<file path="src/rtl/bcd_accumulator_pkg.sv">
// Shared constants, FSM state encoding and operand payload type for the
// digit-serial BCD running-total stage.
package bcd_accumulator_pkg;

  localparam int unsigned DIGIT_W = 4;
  localparam int unsigned OPD_W   = 8;

  localparam logic [DIGIT_W-1:0] BCD_MAX = 4'd9;
  localparam logic [DIGIT_W-1:0] BCD_ADJ = 4'd6;

  typedef enum logic [1:0] {
    IDLE = 2'd0,
    ADD  = 2'd1,
    DONE = 2'd2
  } state_e;

  typedef struct packed {
    logic [DIGIT_W-1:0] tens;
    logic [DIGIT_W-1:0] ones;
  } bcd_pair_t;

  // True when both nibbles of the operand are legal BCD digits.
  function automatic logic bcd_pair_valid(input bcd_pair_t p);
    return (p.tens <= BCD_MAX) && (p.ones <= BCD_MAX);
  endfunction

endpackage

</file>
<file path="src/rtl/bcd_accumulator_digit_add.sv">
// Combinational single-digit BCD adder: s = a + b + ci with decimal correction.
module bcd_digit_add
  import bcd_accumulator_pkg::*;
(
  input  logic [DIGIT_W-1:0] a_i,
  input  logic [DIGIT_W-1:0] b_i,
  input  logic               ci_i,
  output logic [DIGIT_W-1:0] s_o,
  output logic               co_o
);

  logic [DIGIT_W:0] raw_sum;

  // Worst case 9+9+1=19, so one +6 correction always lands back in 0..9.
  always_comb begin
    raw_sum = (DIGIT_W+1)'(a_i) + (DIGIT_W+1)'(b_i) + (DIGIT_W+1)'(ci_i);
    s_o     = raw_sum[DIGIT_W-1:0];
    co_o    = 1'b0;
    if (raw_sum > (DIGIT_W+1)'(BCD_MAX)) begin
      s_o  = DIGIT_W'(raw_sum + (DIGIT_W+1)'(BCD_ADJ));
      co_o = 1'b1;
    end
  end

endmodule

</file>
<file path="src/rtl/bcd_accumulator.sv">
// Running BCD total: adds a 2-digit BCD operand plus carry-in one digit per
// clock on each synchronized add-request edge; holds the result for display.
module bcd_accumulator
  import bcd_accumulator_pkg::*;
#(
  parameter int unsigned DIGITS = 4
) (
  input  logic                      CLOCK_50,
  input  logic                      Resetn,
  input  logic                      add_req,
  input  logic                      clear,
  input  logic [OPD_W-1:0]          operand,
  input  logic                      cin,
  output logic [DIGIT_W*DIGITS-1:0] total,
  output logic                      busy,
  output logic                      done,
  output logic                      overflow,
  output logic                      invalid
);

  localparam int unsigned IDX_W = (DIGITS > 1) ? $clog2(DIGITS) : 1;
  localparam logic [IDX_W-1:0] IDX_LAST = IDX_W'(DIGITS - 1);

  state_e                      state_q;
  logic [2:0]                  sync_q;
  logic [DIGIT_W*DIGITS-1:0]   total_q;
  bcd_pair_t                   opd_q;
  logic [IDX_W-1:0]            idx_q;
  logic                        carry_q;
  logic                        busy_q;
  logic                        done_q;
  logic                        overflow_q;
  logic                        invalid_q;

  logic                        req_edge_c;
  logic [DIGIT_W-1:0]          tot_digit_c;
  logic [DIGIT_W-1:0]          opd_digit_c;
  logic [DIGIT_W-1:0]          sum_c;
  logic                        co_c;

  assign req_edge_c = sync_q[1] & ~sync_q[2];

  // Select the digit pair being worked on; operand digits above tens are zero.
  always_comb begin
    tot_digit_c = '0;
    for (int unsigned d = 0; d < DIGITS; d++) begin
      if (idx_q == IDX_W'(d)) tot_digit_c = total_q[d*DIGIT_W +: DIGIT_W];
    end
    opd_digit_c = '0;
    if (idx_q == IDX_W'(0))      opd_digit_c = opd_q.ones;
    else if (idx_q == IDX_W'(1)) opd_digit_c = opd_q.tens;
  end

  bcd_digit_add u_digit_add (
    .a_i  (tot_digit_c),
    .b_i  (opd_digit_c),
    .ci_i (carry_q),
    .s_o  (sum_c),
    .co_o (co_c)
  );

  always_ff @(posedge CLOCK_50 or negedge Resetn) begin
    if (!Resetn) begin
      state_q    <= IDLE;
      sync_q     <= '0;
      total_q    <= '0;
      opd_q      <= '0;
      idx_q      <= '0;
      carry_q    <= 1'b0;
      busy_q     <= 1'b0;
      done_q     <= 1'b0;
      overflow_q <= 1'b0;
      invalid_q  <= 1'b0;
    end else begin
      sync_q <= {sync_q[1:0], add_req};
      done_q <= 1'b0;
      if (clear) begin
        // Aborts any add in flight and swallows a coincident request edge.
        state_q    <= IDLE;
        total_q    <= '0;
        idx_q      <= '0;
        carry_q    <= 1'b0;
        busy_q     <= 1'b0;
        overflow_q <= 1'b0;
        invalid_q  <= 1'b0;
      end else begin
        unique case (state_q)
          IDLE: begin
            if (req_edge_c) begin
              if (!bcd_pair_valid(bcd_pair_t'(operand))) begin
                invalid_q <= 1'b1;
              end else begin
                opd_q   <= bcd_pair_t'(operand);
                carry_q <= cin;
                idx_q   <= '0;
                busy_q  <= 1'b1;
                state_q <= ADD;
              end
            end
          end
          ADD: begin
            for (int unsigned d = 0; d < DIGITS; d++) begin
              if (idx_q == IDX_W'(d)) total_q[d*DIGIT_W +: DIGIT_W] <= sum_c;
            end
            carry_q <= co_c;
            if (idx_q == IDX_LAST) begin
              // Overflow lands together with the done pulse so both are seen at once.
              busy_q     <= 1'b0;
              done_q     <= 1'b1;
              overflow_q <= overflow_q | co_c;
              state_q    <= DONE;
            end else begin
              idx_q <= idx_q + IDX_W'(1);
            end
          end
          DONE: begin
            state_q <= IDLE;
          end
          default: begin
            state_q <= IDLE;
          end
        endcase
      end
    end
  end

  assign total    = total_q;
  assign busy     = busy_q;
  assign done     = done_q;
  assign overflow = overflow_q;
  assign invalid  = invalid_q;

endmodule
</file>
<file path="config.mk">
export PLATFORM = ihp-sg13g2
export DESIGN_NAME = bcd_accumulator
export DESIGN_NICKNAME = d
export VERILOG_FILES = /design/src/rtl/bcd_accumulator_pkg.sv /design/src/rtl/bcd_accumulator_digit_add.sv /design/src/rtl/bcd_accumulator.sv
export SDC_FILE = /design/constraint.sdc
export NUM_CORES = 1
export LEC_CHECK = 0
export BUFFER_PORTS_ARGS = -buffer_cell sg13g2_buf_4
export CAP_MARGIN = 20
export CORE_MARGIN = 20
export CORE_UTILIZATION = 52
export CTS_CLUSTER_SIZE = 7
export DETAILED_ROUTE_END_ITERATION = 10
export PLACE_DENSITY = 0.85
export SYNTH_ARGS = -nofsm -noshare
export SYNTH_HDL_FRONTEND = slang
export SYNTH_SLANG_ARGS = --single-unit
</file>
<file path="constraint.sdc">
create_clock -name CLOCK_50 -period 1.55 [get_ports CLOCK_50]
set_input_delay 0 -clock CLOCK_50 [delete_from_list [all_inputs] [get_ports CLOCK_50]]
set_output_delay 0 -clock CLOCK_50 [all_outputs]
set_load 0.01 [all_outputs]
</file>
Word level (Yosys, flattened, before mapping)
Cells that the tools add are included.
{ "word_totals": {"ff_bits": 36, "latch_bits": 0, "mem_bits_rw": 0, "mem_bits_ro": 0, "out_inout_bits": 20, "elab_cells": 98, "n_memories": 0} }
{ "classes": {"n_addsub": 4, "mul": 0, "n_div": 0, "n_lt_le_gt_ge": 3, "eq_ne": 9, "shifts": 0, "muxes": 43, "bitwise": 4, "reduce_logical": 21} }
{ "op_table": {"columns": ["cell", "count"], "rows": [
  ["two-way mux 4 bit", 11],
  ["two-way mux 16 bit", 2],
  ["two-way mux 1 bit", 18],
  ["two-way mux 2 bit", 8],
  ["nonzero test 2 bit", 7],
  ["inequality test 3 bit (second input constant)", 4],
  ["AND reduction 4 bit", 3],
  ["AND reduction 3 bit", 3],
  ["less-or-equal comparator 4 bit (second input constant)", 2],
  ["case mux 2 bit (2 select lines)", 2],
  ["AND reduction 2 bit", 4],
  ["adder 4 x 4 -> 5 bit", 1],
  ["adder 5 x 1 -> 5 bit", 1],
  ["> comparator 5 x 4 -> 1 bit (second input constant)", 1],
  ["adder 4 x 3 -> 4 bit (second input constant)", 1],
  ["== test 2 x 1 -> 1 bit (second input constant)", 2],
  ["== test 2 bit (second input constant)", 2],
  ["logical NOT 2 bit", 2],
  ["case mux 1 bit (2 select lines)", 2],
  ["nonzero test 3 bit", 1],
  ["adder 2 x 1 -> 2 bit (second input constant)", 1],
  ["inequality test 2 bit (second input constant)", 1],
  ["inverter 1 bit", 2],
  ["AND 1 bit", 1],
  ["other kinds (2)", 2]
]} }

Logic depth before layout (Yosys ltp)
Gate-level depths: netlist of run 1.
{ "depth": {"depth_word": 13, "depth_mapped": 11, "mapped_depth_nobuf": 9} }

By module
A second synthesis of run 1 with hierarchy kept.
{ "unflattened": {"hier_cells": 249, "hier_area_um2": 3995.0} }
{ "modules_own_cells": {"columns": ["module", "n_inst", "cells_each", "area_each_um2", "seq_area_each_um2"], "rows": [
  ["bcd_accumulator", 1, 137, 2930.2, 1763.6],
  ["bcd_digit_add", 1, 112, 1064.8, 0.0]
]} }

Least setup slack after synthesis of run 1
OpenSTA, ideal clock, no wires.
{ "synth_path": {"kind": "register to register", "startpoint": "reg idx_q[0]", "endpoint": "reg carry_q", "setup_time_ns": 0.128, "arrival_ns": 1.394, "path_slack_ns": 0.028, "stages_incl_launch_ff": 11, "period_less_slack_ns": 1.522, "path_cell_list": "dfrbpq_1 buf_16 mux2_1 o21ai_1 a21oi_2 nor2_2 xor2_1 a21oi_1 a221oi_1 nor2b_1 o21ai_1"} }
{ "synth_between": {"elab_chain_cells": 11} }
{ "synth_lines": {"columns": ["element", "line_no", "source"], "rows": [
  ["start: declaration", "bcd_accumulator.sv:28", "logic [IDX_W-1:0] idx_q;"],
  ["start signal: assignment", "bcd_accumulator.sv:113", "idx_q <= idx_q + IDX_W'(1);"],
  ["logical NOT 2 bit", "bcd_accumulator.sv:47, bcd_accumulator.sv:50", null],
  ["two-way mux 4 bit (4 in series)", "bcd_accumulator.sv:47", "if (idx_q == IDX_W'(d)) tot_digit_c = total_q[d*DIGIT_W +: DIGIT_W];"],
  ["adder 4 x 4 -> 5 bit *", "bcd_accumulator_digit_add.sv:16", "raw_sum = (DIGIT_W+1)'(a_i) + (DIGIT_W+1)'(b_i) + (DIGIT_W+1)'(ci_i);"],
  ["adder 5 x 1 -> 5 bit *", "bcd_accumulator_digit_add.sv:16", null],
  ["> comparator 5 x 4 -> 1 bit *", "bcd_accumulator_digit_add.sv:19", "if (raw_sum > (DIGIT_W+1)'(BCD_MAX)) begin"],
  ["two-way mux 1 bit *", "bcd_accumulator_digit_add.sv:19", null],
  ["case mux 1 bit (2 select lines) *", "bcd_accumulator.sv:87", "unique case (state_q)"],
  ["two-way mux 1 bit *", "bcd_accumulator.sv:77", "if (clear) begin"],
  ["end signal: assignment", "bcd_accumulator.sv:94", "carry_q <= cin;"],
  ["end signal: assignment", "bcd_accumulator.sv:105", "carry_q <= co_c;"],
  ["end: declaration", "bcd_accumulator.sv:29", "logic carry_q;"]
]} }
Mark *: on every way between the ends. The rest lies on a longest branch, timed or not.
A chain may end at the register's enable or synchronous reset.

Worst setup path after layout of run 1
{ "layout_path": {"startpoint": "reg idx_q[0]", "endpoint": "reg total_q[10], in the netlist total[10]"} }
{ "layout_between": {"elab_chain_cells": 12} }
{ "layout_lines": {"columns": ["element", "line_no", "source"], "rows": [
  ["logical NOT 2 bit", "bcd_accumulator.sv:47, bcd_accumulator.sv:50", null],
  ["two-way mux 4 bit (4 in series)", "bcd_accumulator.sv:47", null],
  ["adder 4 x 4 -> 5 bit", "bcd_accumulator_digit_add.sv:16", null],
  ["adder 5 x 1 -> 5 bit", "bcd_accumulator_digit_add.sv:16", null],
  ["adder 4 x 3 -> 4 bit or > comparator 5 x 4 -> 1 bit (tied branches)", "bcd_accumulator_digit_add.sv:20, bcd_accumulator_digit_add.sv:19", null],
  ["two-way mux 4 bit", "bcd_accumulator_digit_add.sv:19", null],
  ["two-way mux 4 bit", "bcd_accumulator.sv:103", "if (idx_q == IDX_W'(d)) total_q[d*DIGIT_W +: DIGIT_W] <= sum_c;"],
  ["two-way mux 16 bit", "bcd_accumulator.sv:87", null],
  ["two-way mux 16 bit", "bcd_accumulator.sv:77", null],
  ["end signal: indexed assignment", "bcd_accumulator.sv:103", null],
  ["end: declaration", "bcd_accumulator.sv:26", "logic [DIGIT_W*DIGITS-1:0] total_q;"]
]} }
Several ways; a longest one is shown, not always the timed one. The select of a mux whose other input is x is not followed.

==> results of run 1 <==
cells in the final DEF (no fill, tap or decap), types with 4 or more instances in the layout:
master,instances
a21oi_1,19
a22oi_1,6
and2_1,8
buf_1,48
buf_2,10
buf_4,42
dfrbpq_1,34
dlygate4sd3_1,11
inv_1,9
mux2_1,17
nand2_1,15
nand2b_1,6
nand3_1,7
nand4_1,4
nor2_1,23
nor2_2,5
nor3_1,9
o21ai_1,32
power by group through the flow:
stage | Combinational [uW] | Clock [uW] | Sequential, uW
floorplan | 436 | 0 | 1460
global placement | 694 | 0 | 1470
detailed placement | 720 | 0 | 1470
CTS | 753 | 444 | 1460
global route | 897 | 487 | 1470
finish | 825 | 444 | 1470
final timing paths:
kind | end | slack (ns) | cells after the start
min in group asynchronous | opd_q[4] | 0.36 | 2
min | carry_q | 0.06 | 4
max | total[10] | -0.09 | 10
max reg2reg | total[10] | -0.09 | 10
min reg2reg | sync_q[1] | 0.21 | 0
max in group asynchronous | busy | 0.67 | 4
cell families after synthesis:
family / count (synthesis) / synth area share, %
and+or+nand+nor: 86 / 19.2
AOI/OAI and AO/OA: 64 / 16.4
DFF: 36 / 46.6
xor gates and xnor gates: 5 / 1.92
muxes: 21 / 11.6
buffers and inverters: 16 / 4.26
layer usage:
layer / vias up / wire, um
Metal1: 1056 / -
Metal2: 1028 / 4660
Metal3: 114 / 3670
Metal4: 6 / 806
Metal5: - / 42
final cells by class:
type	instances	area, sq um	area share [%]
multi-input cells	176	1890	37.8
flip-flops and latches	36	1770	35.4
repair buffers	103	1120	22.5
clock buffers	9	131	2.62
inverters	8	59.9	1.20
clock inverters	4	21.8	0.437
tightest hold or removal path, stage by stage:
cell and delay (ns):
buf_4 0.06, nand3_1 0.04, nor2b_1 0.10, o21ai_1 0.06
sequential cells by signal (all words and copies together), names as in the netlist:
register	count
idx_q	2
sync_q	3
busy	1
overflow	1
done	1
total	16
invalid	1
opd_q	8
state_q	2
carry_q	1
stage by stage:
| step | TNS, ns | worst slack [ns] | power, uW | hold slack (ns) | utilization, % |
|---|---|---|---|---|---|
| final | -0.828 | -0.0949 | 2740 | 0.0626 | 74.0 |
| after global routing | -2.36 | -0.202 | 2860 | 0.0545 | 74.0 |
| after floorplan | 0 | 0.0276 | 1900 | 0.0322 | - |
| after detailed placement | -0.763 | -0.0814 | 2190 | 0.0950 | 67.0 |
| after global placement | 0 | 0.00612 | 2160 | 0.0919 | 67.0 |
| after CTS | -0.00130 | -0.00130 | 2660 | 0.0458 | 72.6 |
repair_timing:
action                     in CTS  in global routing
setup endpoints to repair      14                 14
pin swaps                       7                 21
hold buffers                   11                  0
gates resized for setup         4                 11
setup buffers                   4                  7
hold endpoints to repair       16                  0
==> flow_summary.toml, run 1 <==
[status]
status = "finished with violations"
violations = "setup timing"

[clocking]
cts_made_buffers = 9
clk_latency_ns = 0.22
cts_max_level = 3
cts_tree = "done"
cts_buffer_depth = 2
clk_pin_slew_ns = 0.04
clkSinkCount = 36
cts_root_buf = "buf_4"

[worst_setup_path]
critPathKind = "flip-flop to flip-flop"
critPathSlowestCell = "mux4_1"
r2r_start = "idx_q[0]"
crit_chain = "buf_8, mux4_1, a21oi_2, nand2_1, o21ai_1, buf_2, nand2_1, a221oi_1, a22oi_1, a21oi_1"
crit_path_start = "idx_q[0]"
cp_common_cell = "nand2_1"
required_ns = 1.65
critPathBufInv = 2
start_kind = "flip-flop"
arrival_ns = 1.74
critPathMaxFanout = 5
cp_top_family = "compound AO/OA/AOI/OAI gates"
worst_setup_path_end_kind = "flip-flop"
max_stage_delay_ns = 0.26

[timing]
max_freq_mhz = 608
worst_pin_slew_ns = 0.317
finalHoldViolCount = 0
rsz0062_at_grt = "yes"
relSlewSlack_pct = 87.3
post-route-period-util_pct = 106
maxSlewViolCount = 0
setup_slack_ns = -0.0949
finalCriticalPeriod_ns = 1.64
drv_fanout = 0
finalSetupViolCount = 14
fin_skew_ns = 0.00586

[drt]
vias_per_cell = 6.56
drc = 0
post_drt_wl_per_cell_um = 27.3
num_vias = 2204
ant_nets = 0
drt_wl_total_um = 9190
dr.pass1.iters = 4
drtIter0Drc = 226

[synth]
syn_nets = 241
synth_top_flop_cell = "dfrbpq_1"
synth_area_leaders = "dfrbpq_1 47%, mux2_1 8.6%, o21ai_1 7.7%, nor2_1 5.2%, a21oi_1 4.8%"
synth.most_common_cell = "dfrbpq_1"
synth_cell_types = 31
synthTopCellsByCount = "36 x dfrbpq_1, 32 x o21ai_1, 27 x nor2_1"
syn_area_sq_um = 3790
yosysSeqAreaShare_pct = 46.6
ys_ff_latch = 36
synth.largest_area_cell = "dfrbpq_1"
syn_avg_cell_area_sq_um = 16.6
synth_cells = 228
synth_top_area_share_pct = 46.6
yosysWarnings = 1

[finish]
fin_cells = 336
fin_nets = 347
final_layout_size_suffix_gt1_share_pct = 20.5
area_delta_synth_final_pct = 31.7
fill_cells = 286
antenna_cells = 0
fin_area_sq_um = 4990

[global_route]
grt_pass1_vias = 2092
grt_util_all_layers_pct = 7.68
grt_max_degree = 9
antenna_found_initial = 0
grtUsagemetal4_pct = 0.480
top_usage_layer = "Metal2"
metal3_usage_pct = 10.9
grt_first_pass_wirelength_um = 13400
use_metal2_pct = 20.7
overflow = 0

[power]
switching_share_pct = 26.2
pwr-share-comb_pct = 30.2
power_frac_clock_pct = 16.2
power.density_nw_per_um2 = 548
pwr-share-seq_pct = 53.6
power.internal_uw = 2020
ir_worst_vdd_v = 0.00436
p_switching_uw = 717
leakage_uw = 0.150

[place]
port_buffers = 32
routabilityCongestion = 0.505
placed_area_sq_um = 4520
dp.cells = 302
hpwl_um = 6200

[floorplanning]
num_io_pins = 33
dieArea_sq_um = 15700
rows = 21
n_tap_cell = 0
die_height_um = 125
design.core.area_sq_um = 6740
die_x_um = 125
start_util_pct = 56.1

[flow_run]
max_cap_viol_count = 0

[worst_hold_path]
hp-class = "input port to flip-flop"
min_from = "cin"
(Power assumes the default switching activity.)
==> run 2, diff against run 1 <==
- BUFFER_PORTS_ARGS: -buffer_cell sg13g2_buf_4 -> -buffer_cell sg13g2_buf_2
==> run 2 against run 1 <==
The flow still finishes with violations (setup timing). Worst hold slack worse by 0.0091 ns. Worst setup slack worse by 0.045 ns. Final area down 3.2%. Critical path type unchanged. Critical endpoint is now total[6]. Largest cell class unchanged. Largest power group unchanged.
==> flow_summary.toml, run 2 (synthesized netlist as in run 1, its figures left out) <==
[status]
status = "finished with violations"
violations = "setup timing"

[drt]
ant_nets = 0
num_vias = 2288
drtIter0Drc = 189
drc = 0
drt_wl_total_um = 9370
route.metal3.wl_um = 3700
metal2_length_um = 4550
maxUsedRoutingLayer = "Metal5"
wl_metal4_um = 1110
dr.pass1.iters = 4
post_drt_wl_per_cell_um = 27.8
vias_per_cell = 6.79

[floorplanning]
dieArea_sq_um = 15700
die_x_um = 125
rows = 21
n_tap_cell = 0
start_util_pct = 56.1
die_height_um = 125
num_io_pins = 33
design.core.area_sq_um = 6740

[finish]
largest_register_ffs = 16
mostFrequentLayoutCells = "48 x buf_1, 42 x buf_2, 35 x dfrbpq_1, 32 x o21ai_1, 24 x nor2_1"
fin_cells = 337
antenna_cells = 0
fin_util_pct = 71.6
final_layout_size_suffix_gt1_share_pct = 19.6
area_delta_synth_final_pct = 27.6
final_common_cell = "buf_1"
fin_nets = 348

[place]
port_buffers = 32
hpwl_um = 6260
dp.cells = 305
routabilityCongestion = 0.520

[clocking]
clk_pin_slew_ns = 0.04
cts_buffer_depth = 2
cts_max_level = 3
clkSinkCount = 36
cts_made_buffers = 9
cts_tree = "done"
cts_root_buf = "buf_4"
clk_latency_ns = 0.23

[worst_setup_path]
critPathMaxFanout = 7
required_ns = 1.65
arrival_ns = 1.79
r2r_start = "idx_q[0]"
rrSetupSlack_ns = -0.14
critPathKind = "flip-flop to flip-flop"
crit-reg2reg-capture = "total[6]"
worst_setup_path_end_kind = "flip-flop"
reg2reg_depth = 10
start_kind = "flip-flop"

[timing]
rsz0062_at_grt = "yes"
post-route-period-util_pct = 109
drv_fanout = 0
fin_skew_ns = 0.00614
setup_slack_ns = -0.140
finalSetupViolCount = 14
max_freq_mhz = 592
worst_pin_slew_ns = 0.314
fin_setup_tns_ns = -1.29
finalCriticalPeriod_ns = 1.69
maxSlewViolCount = 0
relSlewSlack_pct = 87.5
finalHoldViolCount = 0

[global_route]
grt_pass1_vias = 2125
grt_max_degree = 9
antenna_found_initial = 0
overflow = 0
grt_util_all_layers_pct = 8.11
grt_first_pass_wirelength_um = 14000

[power]
power.density_nw_per_um2 = 560
leakage_uw = 0.157
ir_worst_vdd_v = 0.00773

[worst_hold_path]
hp-class = "input port to flip-flop"
holdPathEnd = "carry_q"
holdPathStages = 4
min_from = "cin"

[flow_run]
max_cap_viol_count = 0
==> run 2: cell count changes in the layout (fill, tap and decap cells not counted), moves of 2 or more <==
| cell | before | now |
|---|---|---|
| inv_1 | 9 | 11 |
| buf_4 | 42 | 10 |
| inv_2 | 2 | 0 |
| buf_2 | 10 | 42 |
==> run 2: how the worst max path moves through the flow <==
stage / slack (ns) / end / from
after floorplan: 0.03 / carry_q / idx_q[0]
after global placement: -0.002 / total[3] / idx_q[0]
after detailed placement: -0.07 / carry_q / idx_q[0]
after CTS: -0.008 / carry_q / idx_q[0]
after global routing: -0.23 / carry_q / idx_q[0]
final: -0.14 / total[6] / idx_q[0]
==> run 2: power by group <==
group / internal, uW / switching (uW)
combinational: 378 / 431
sequential: 1400 / 62.3
clock: 220 / 220
==> run 2: per-stage QoR <==
stage / hold WS (ns) / setup slack (ns) / total power (uW) / instance area (sq um)
2_1_floorplan: 0.0322 / 0.0276 / 1900 / 3790
3_3_place_gp: 0.0911 / -0.00174 / 2140 / 4400
3_5_place_dp: 0.0913 / -0.0658 / 2160 / 4400
4_1_cts: 0.000549 / -0.00839 / 2640 / 4760
5_1_grt: 0.0688 / -0.225 / 2810 / 4830
6_report: 0.0536 / -0.140 / 2710 / 4830
==> run 2: layout make-up <==
class | instances | area, sq um
fillers | 292 | 1910
multi-input cells | 176 | 1890
flip-flops and latches | 36 | 1770
repair buffers | 104 | 971
clock buffers | 9 | 131
inverters | 8 | 56.2
clock inverters | 4 | 21.8
==> run 2: layer usage <==
layer,track usage (%),vias to the layer above
Metal4,1.08,2
Metal2,21.7,1055
Metal5,0,-
Metal1,-,1058
Metal3,11.2,173
==> run 2: what timing repair did <==
| action | 4_1_cts | 5_1_grt |
|---|---|---|
| hold buffers | 10 | 1 |
| gates resized for setup | 3 | 11 |
| setup buffers | 5 | 3 |
| setup endpoints to repair | 14 | 14 |
| hold endpoints to repair | 12 | 5 |
| pin swaps | 3 | 15 |
==> run 2: critical path: stages, from the launching register on <==
cell	delay [ns]
dfrbpq_2	0.24
mux2_1	0.20
o21ai_1	0.15
a21oi_2	0.09
o21ai_1	0.22
nor2_2	0.09
buf_1	0.08
o21ai_1	0.11
a221oi_1	0.06
a22oi_1	0.21
a21oi_1	0.12
==> run 3, diff against run 2 <==
- CORE_ASPECT_RATIO: default -> 0.7
==> run 3 against run 2 <==
The flow still finishes with violations (setup timing). Critical path type unchanged. Die area grew 0.69%. Sequential share of layout area shrank 0.38 points. Highest routed layer unchanged. Clock skew is essentially flat. Non-clock buffer count grew 5.
==> flow_summary.toml, run 3 (synthesized netlist as in run 1, its figures left out) <==
[timing]
relSlewSlack_pct = 86.8
fin_skew_ns = 0.00589
post-route-period-util_pct = 106
finalHoldViolCount = 0
fin_setup_tns_ns = -0.370
rsz0062_at_grt = "yes"
maxSlewViolCount = 0
drv_fanout = 0
finalSetupViolCount = 11
worst_pin_slew_ns = 0.331
finalCriticalPeriod_ns = 1.64
max_freq_mhz = 611
setup_slack_ns = -0.0873

[finish]
final_layout_size_suffix_gt1_share_pct = 20.8
largest_register_ffs = 16
fin_cells = 342
mostFrequentLayoutCells = "54 x buf_1, 42 x buf_2, 34 x dfrbpq_1, 32 x o21ai_1, 24 x nor2_1"
final_common_cell = "buf_1"
fill_cells = 336
antenna_cells = 0
multi_input_area_sq_um = 1910
regArea_sq_um = 1770
area_delta_synth_final_pct = 29.0
fin_nets = 353
fin_area_sq_um = 4890

[global_route]
grt_util_all_layers_pct = 7.61
grt_pass1_vias = 2119
overflow = 0
antenna_found_initial = 0
grt_max_degree = 9
grt_first_pass_wirelength_um = 13200

[clocking]
cts_buffer_depth = 2
clk_latency_ns = 0.23
cts_root_buf = "buf_4"
clkSinkCount = 36
cts_made_buffers = 9
clk_pin_slew_ns = 0.04
cts_tree = "done"
cts_max_level = 3

[worst_hold_path]
min_from = "cin"
hp-class = "input port to flip-flop"

[drt]
num_vias = 2126
dr.pass1.iters = 4
ant_nets = 0
drc = 0
vias_per_cell = 6.22
drtIter0Drc = 103
post_drt_wl_per_cell_um = 25.3
drt_wl_total_um = 8660

[worst_setup_path]
critPathSlowestCell = "dfrbpq_2"
critPathKind = "flip-flop to flip-flop"
start_kind = "flip-flop"
arrival_ns = 1.74
required_ns = 1.65
worst_setup_path_end_kind = "flip-flop"
max_stage_delay_ns = 0.23
cp_common_cell = "xor2_1"
crit_path_start = "idx_q[0]"
r2r_start = "idx_q[0]"
crit_chain = "buf_8, mux2_2, nand2_2, xor2_1, xor2_1, buf_2, mux2_1, nand4_1, o21ai_1, a21oi_1"
critPathBufInv = 2
critPathMaxFanout = 7
cp_top_family = "XOR/XNOR gates"

[flow_run]
max_cap_viol_count = 0

[place]
hpwl_um = 6450
placed_area_sq_um = 4420
dp.cells = 309
port_buffers = 32
routabilityCongestion = 0.494

[power]
power.density_nw_per_um2 = 549
ir_worst_vdd_v = 0.00576
leakage_uw = 0.159

[status]
status = "finished with violations"
violations = "setup timing"

[floorplanning]
start_util_pct = 54.7
die_height_um = 111
die_x_um = 142
num_io_pins = 33
design.core.area_sq_um = 6920
dieArea_sq_um = 15800
rows = 18
n_tap_cell = 0
==> run 3: worst paths after layout <==
path / endpoint / slack [ns] / cells past startpoint
setup / recovery: total[3] / -0.09 / 10
hold / removal: carry_q / 0.06 / 4
setup reg to reg: total[3] / -0.09 / 10
hold reg to reg: sync_q[1] / 0.20 / 0
max in group asynchronous: state_q[1] / 0.80 / 4
min in group asynchronous: total[12] / 0.37 / 2
==> run 3: timing repair <==
action                     4_1_cts  5_1_grt
pin swaps                       11       11
setup endpoints to repair       14       14
hold buffers                    10        1
setup buffers                    6        4
hold endpoints to repair        11        3
resized for setup                9        8
==> run 3: area by class of cell <==
cell class	instances	area share [%]
clock inverter	4	0.446
timing repair buffer	109	20.5
sequential	36	36.2
clock buffer	9	2.67
multi-input combinational	176	39.1
inverter	8	1.15
==> run 3: stage by stage <==
stage / setup WS (ns) / utilization [%] / hold slack [ns] / total power (uW)
6_report: -0.0873 / 70.6 / 0.0579 / 2680
5_1_grt: -0.182 / 70.6 / 0.0612 / 2800
4_1_cts: 0.000763 / 69.6 / 0.00212 / 2630
3_5_place_dp: -0.100 / 63.8 / 0.0916 / 2160
3_3_place_gp: -0.0499 / 63.8 / 0.0916 / 2130
2_1_floorplan: 0.0276 / - / 0.0322 / 1900
==> run 3: worst register-to-register path: stages (launching register included) <==
cell	delay [ns]
dfrbpq_2	0.23
buf_8	0.10
mux2_2	0.19
nand2_2	0.04
xor2_1	0.15
xor2_1	0.19
buf_2	0.15
mux2_1	0.11
nand4_1	0.14
o21ai_1	0.12
a21oi_1	0.10
==> run 3: metal layers <==
metal   part of all wire, %  track usage (%)  vias up  wire, um
Metal2                   47             17.7      966      4030
Metal5                 0.53                0        -        46
Metal4                  5.9            0.119        6       508
Metal1                    -                -     1068         -
Metal3                   47             13.1       86      4070
==> run 3: where the power goes <==
part	internal [uW]	switching (uW)
clock network	220	217
logic	365	418
registers	1400	65.4
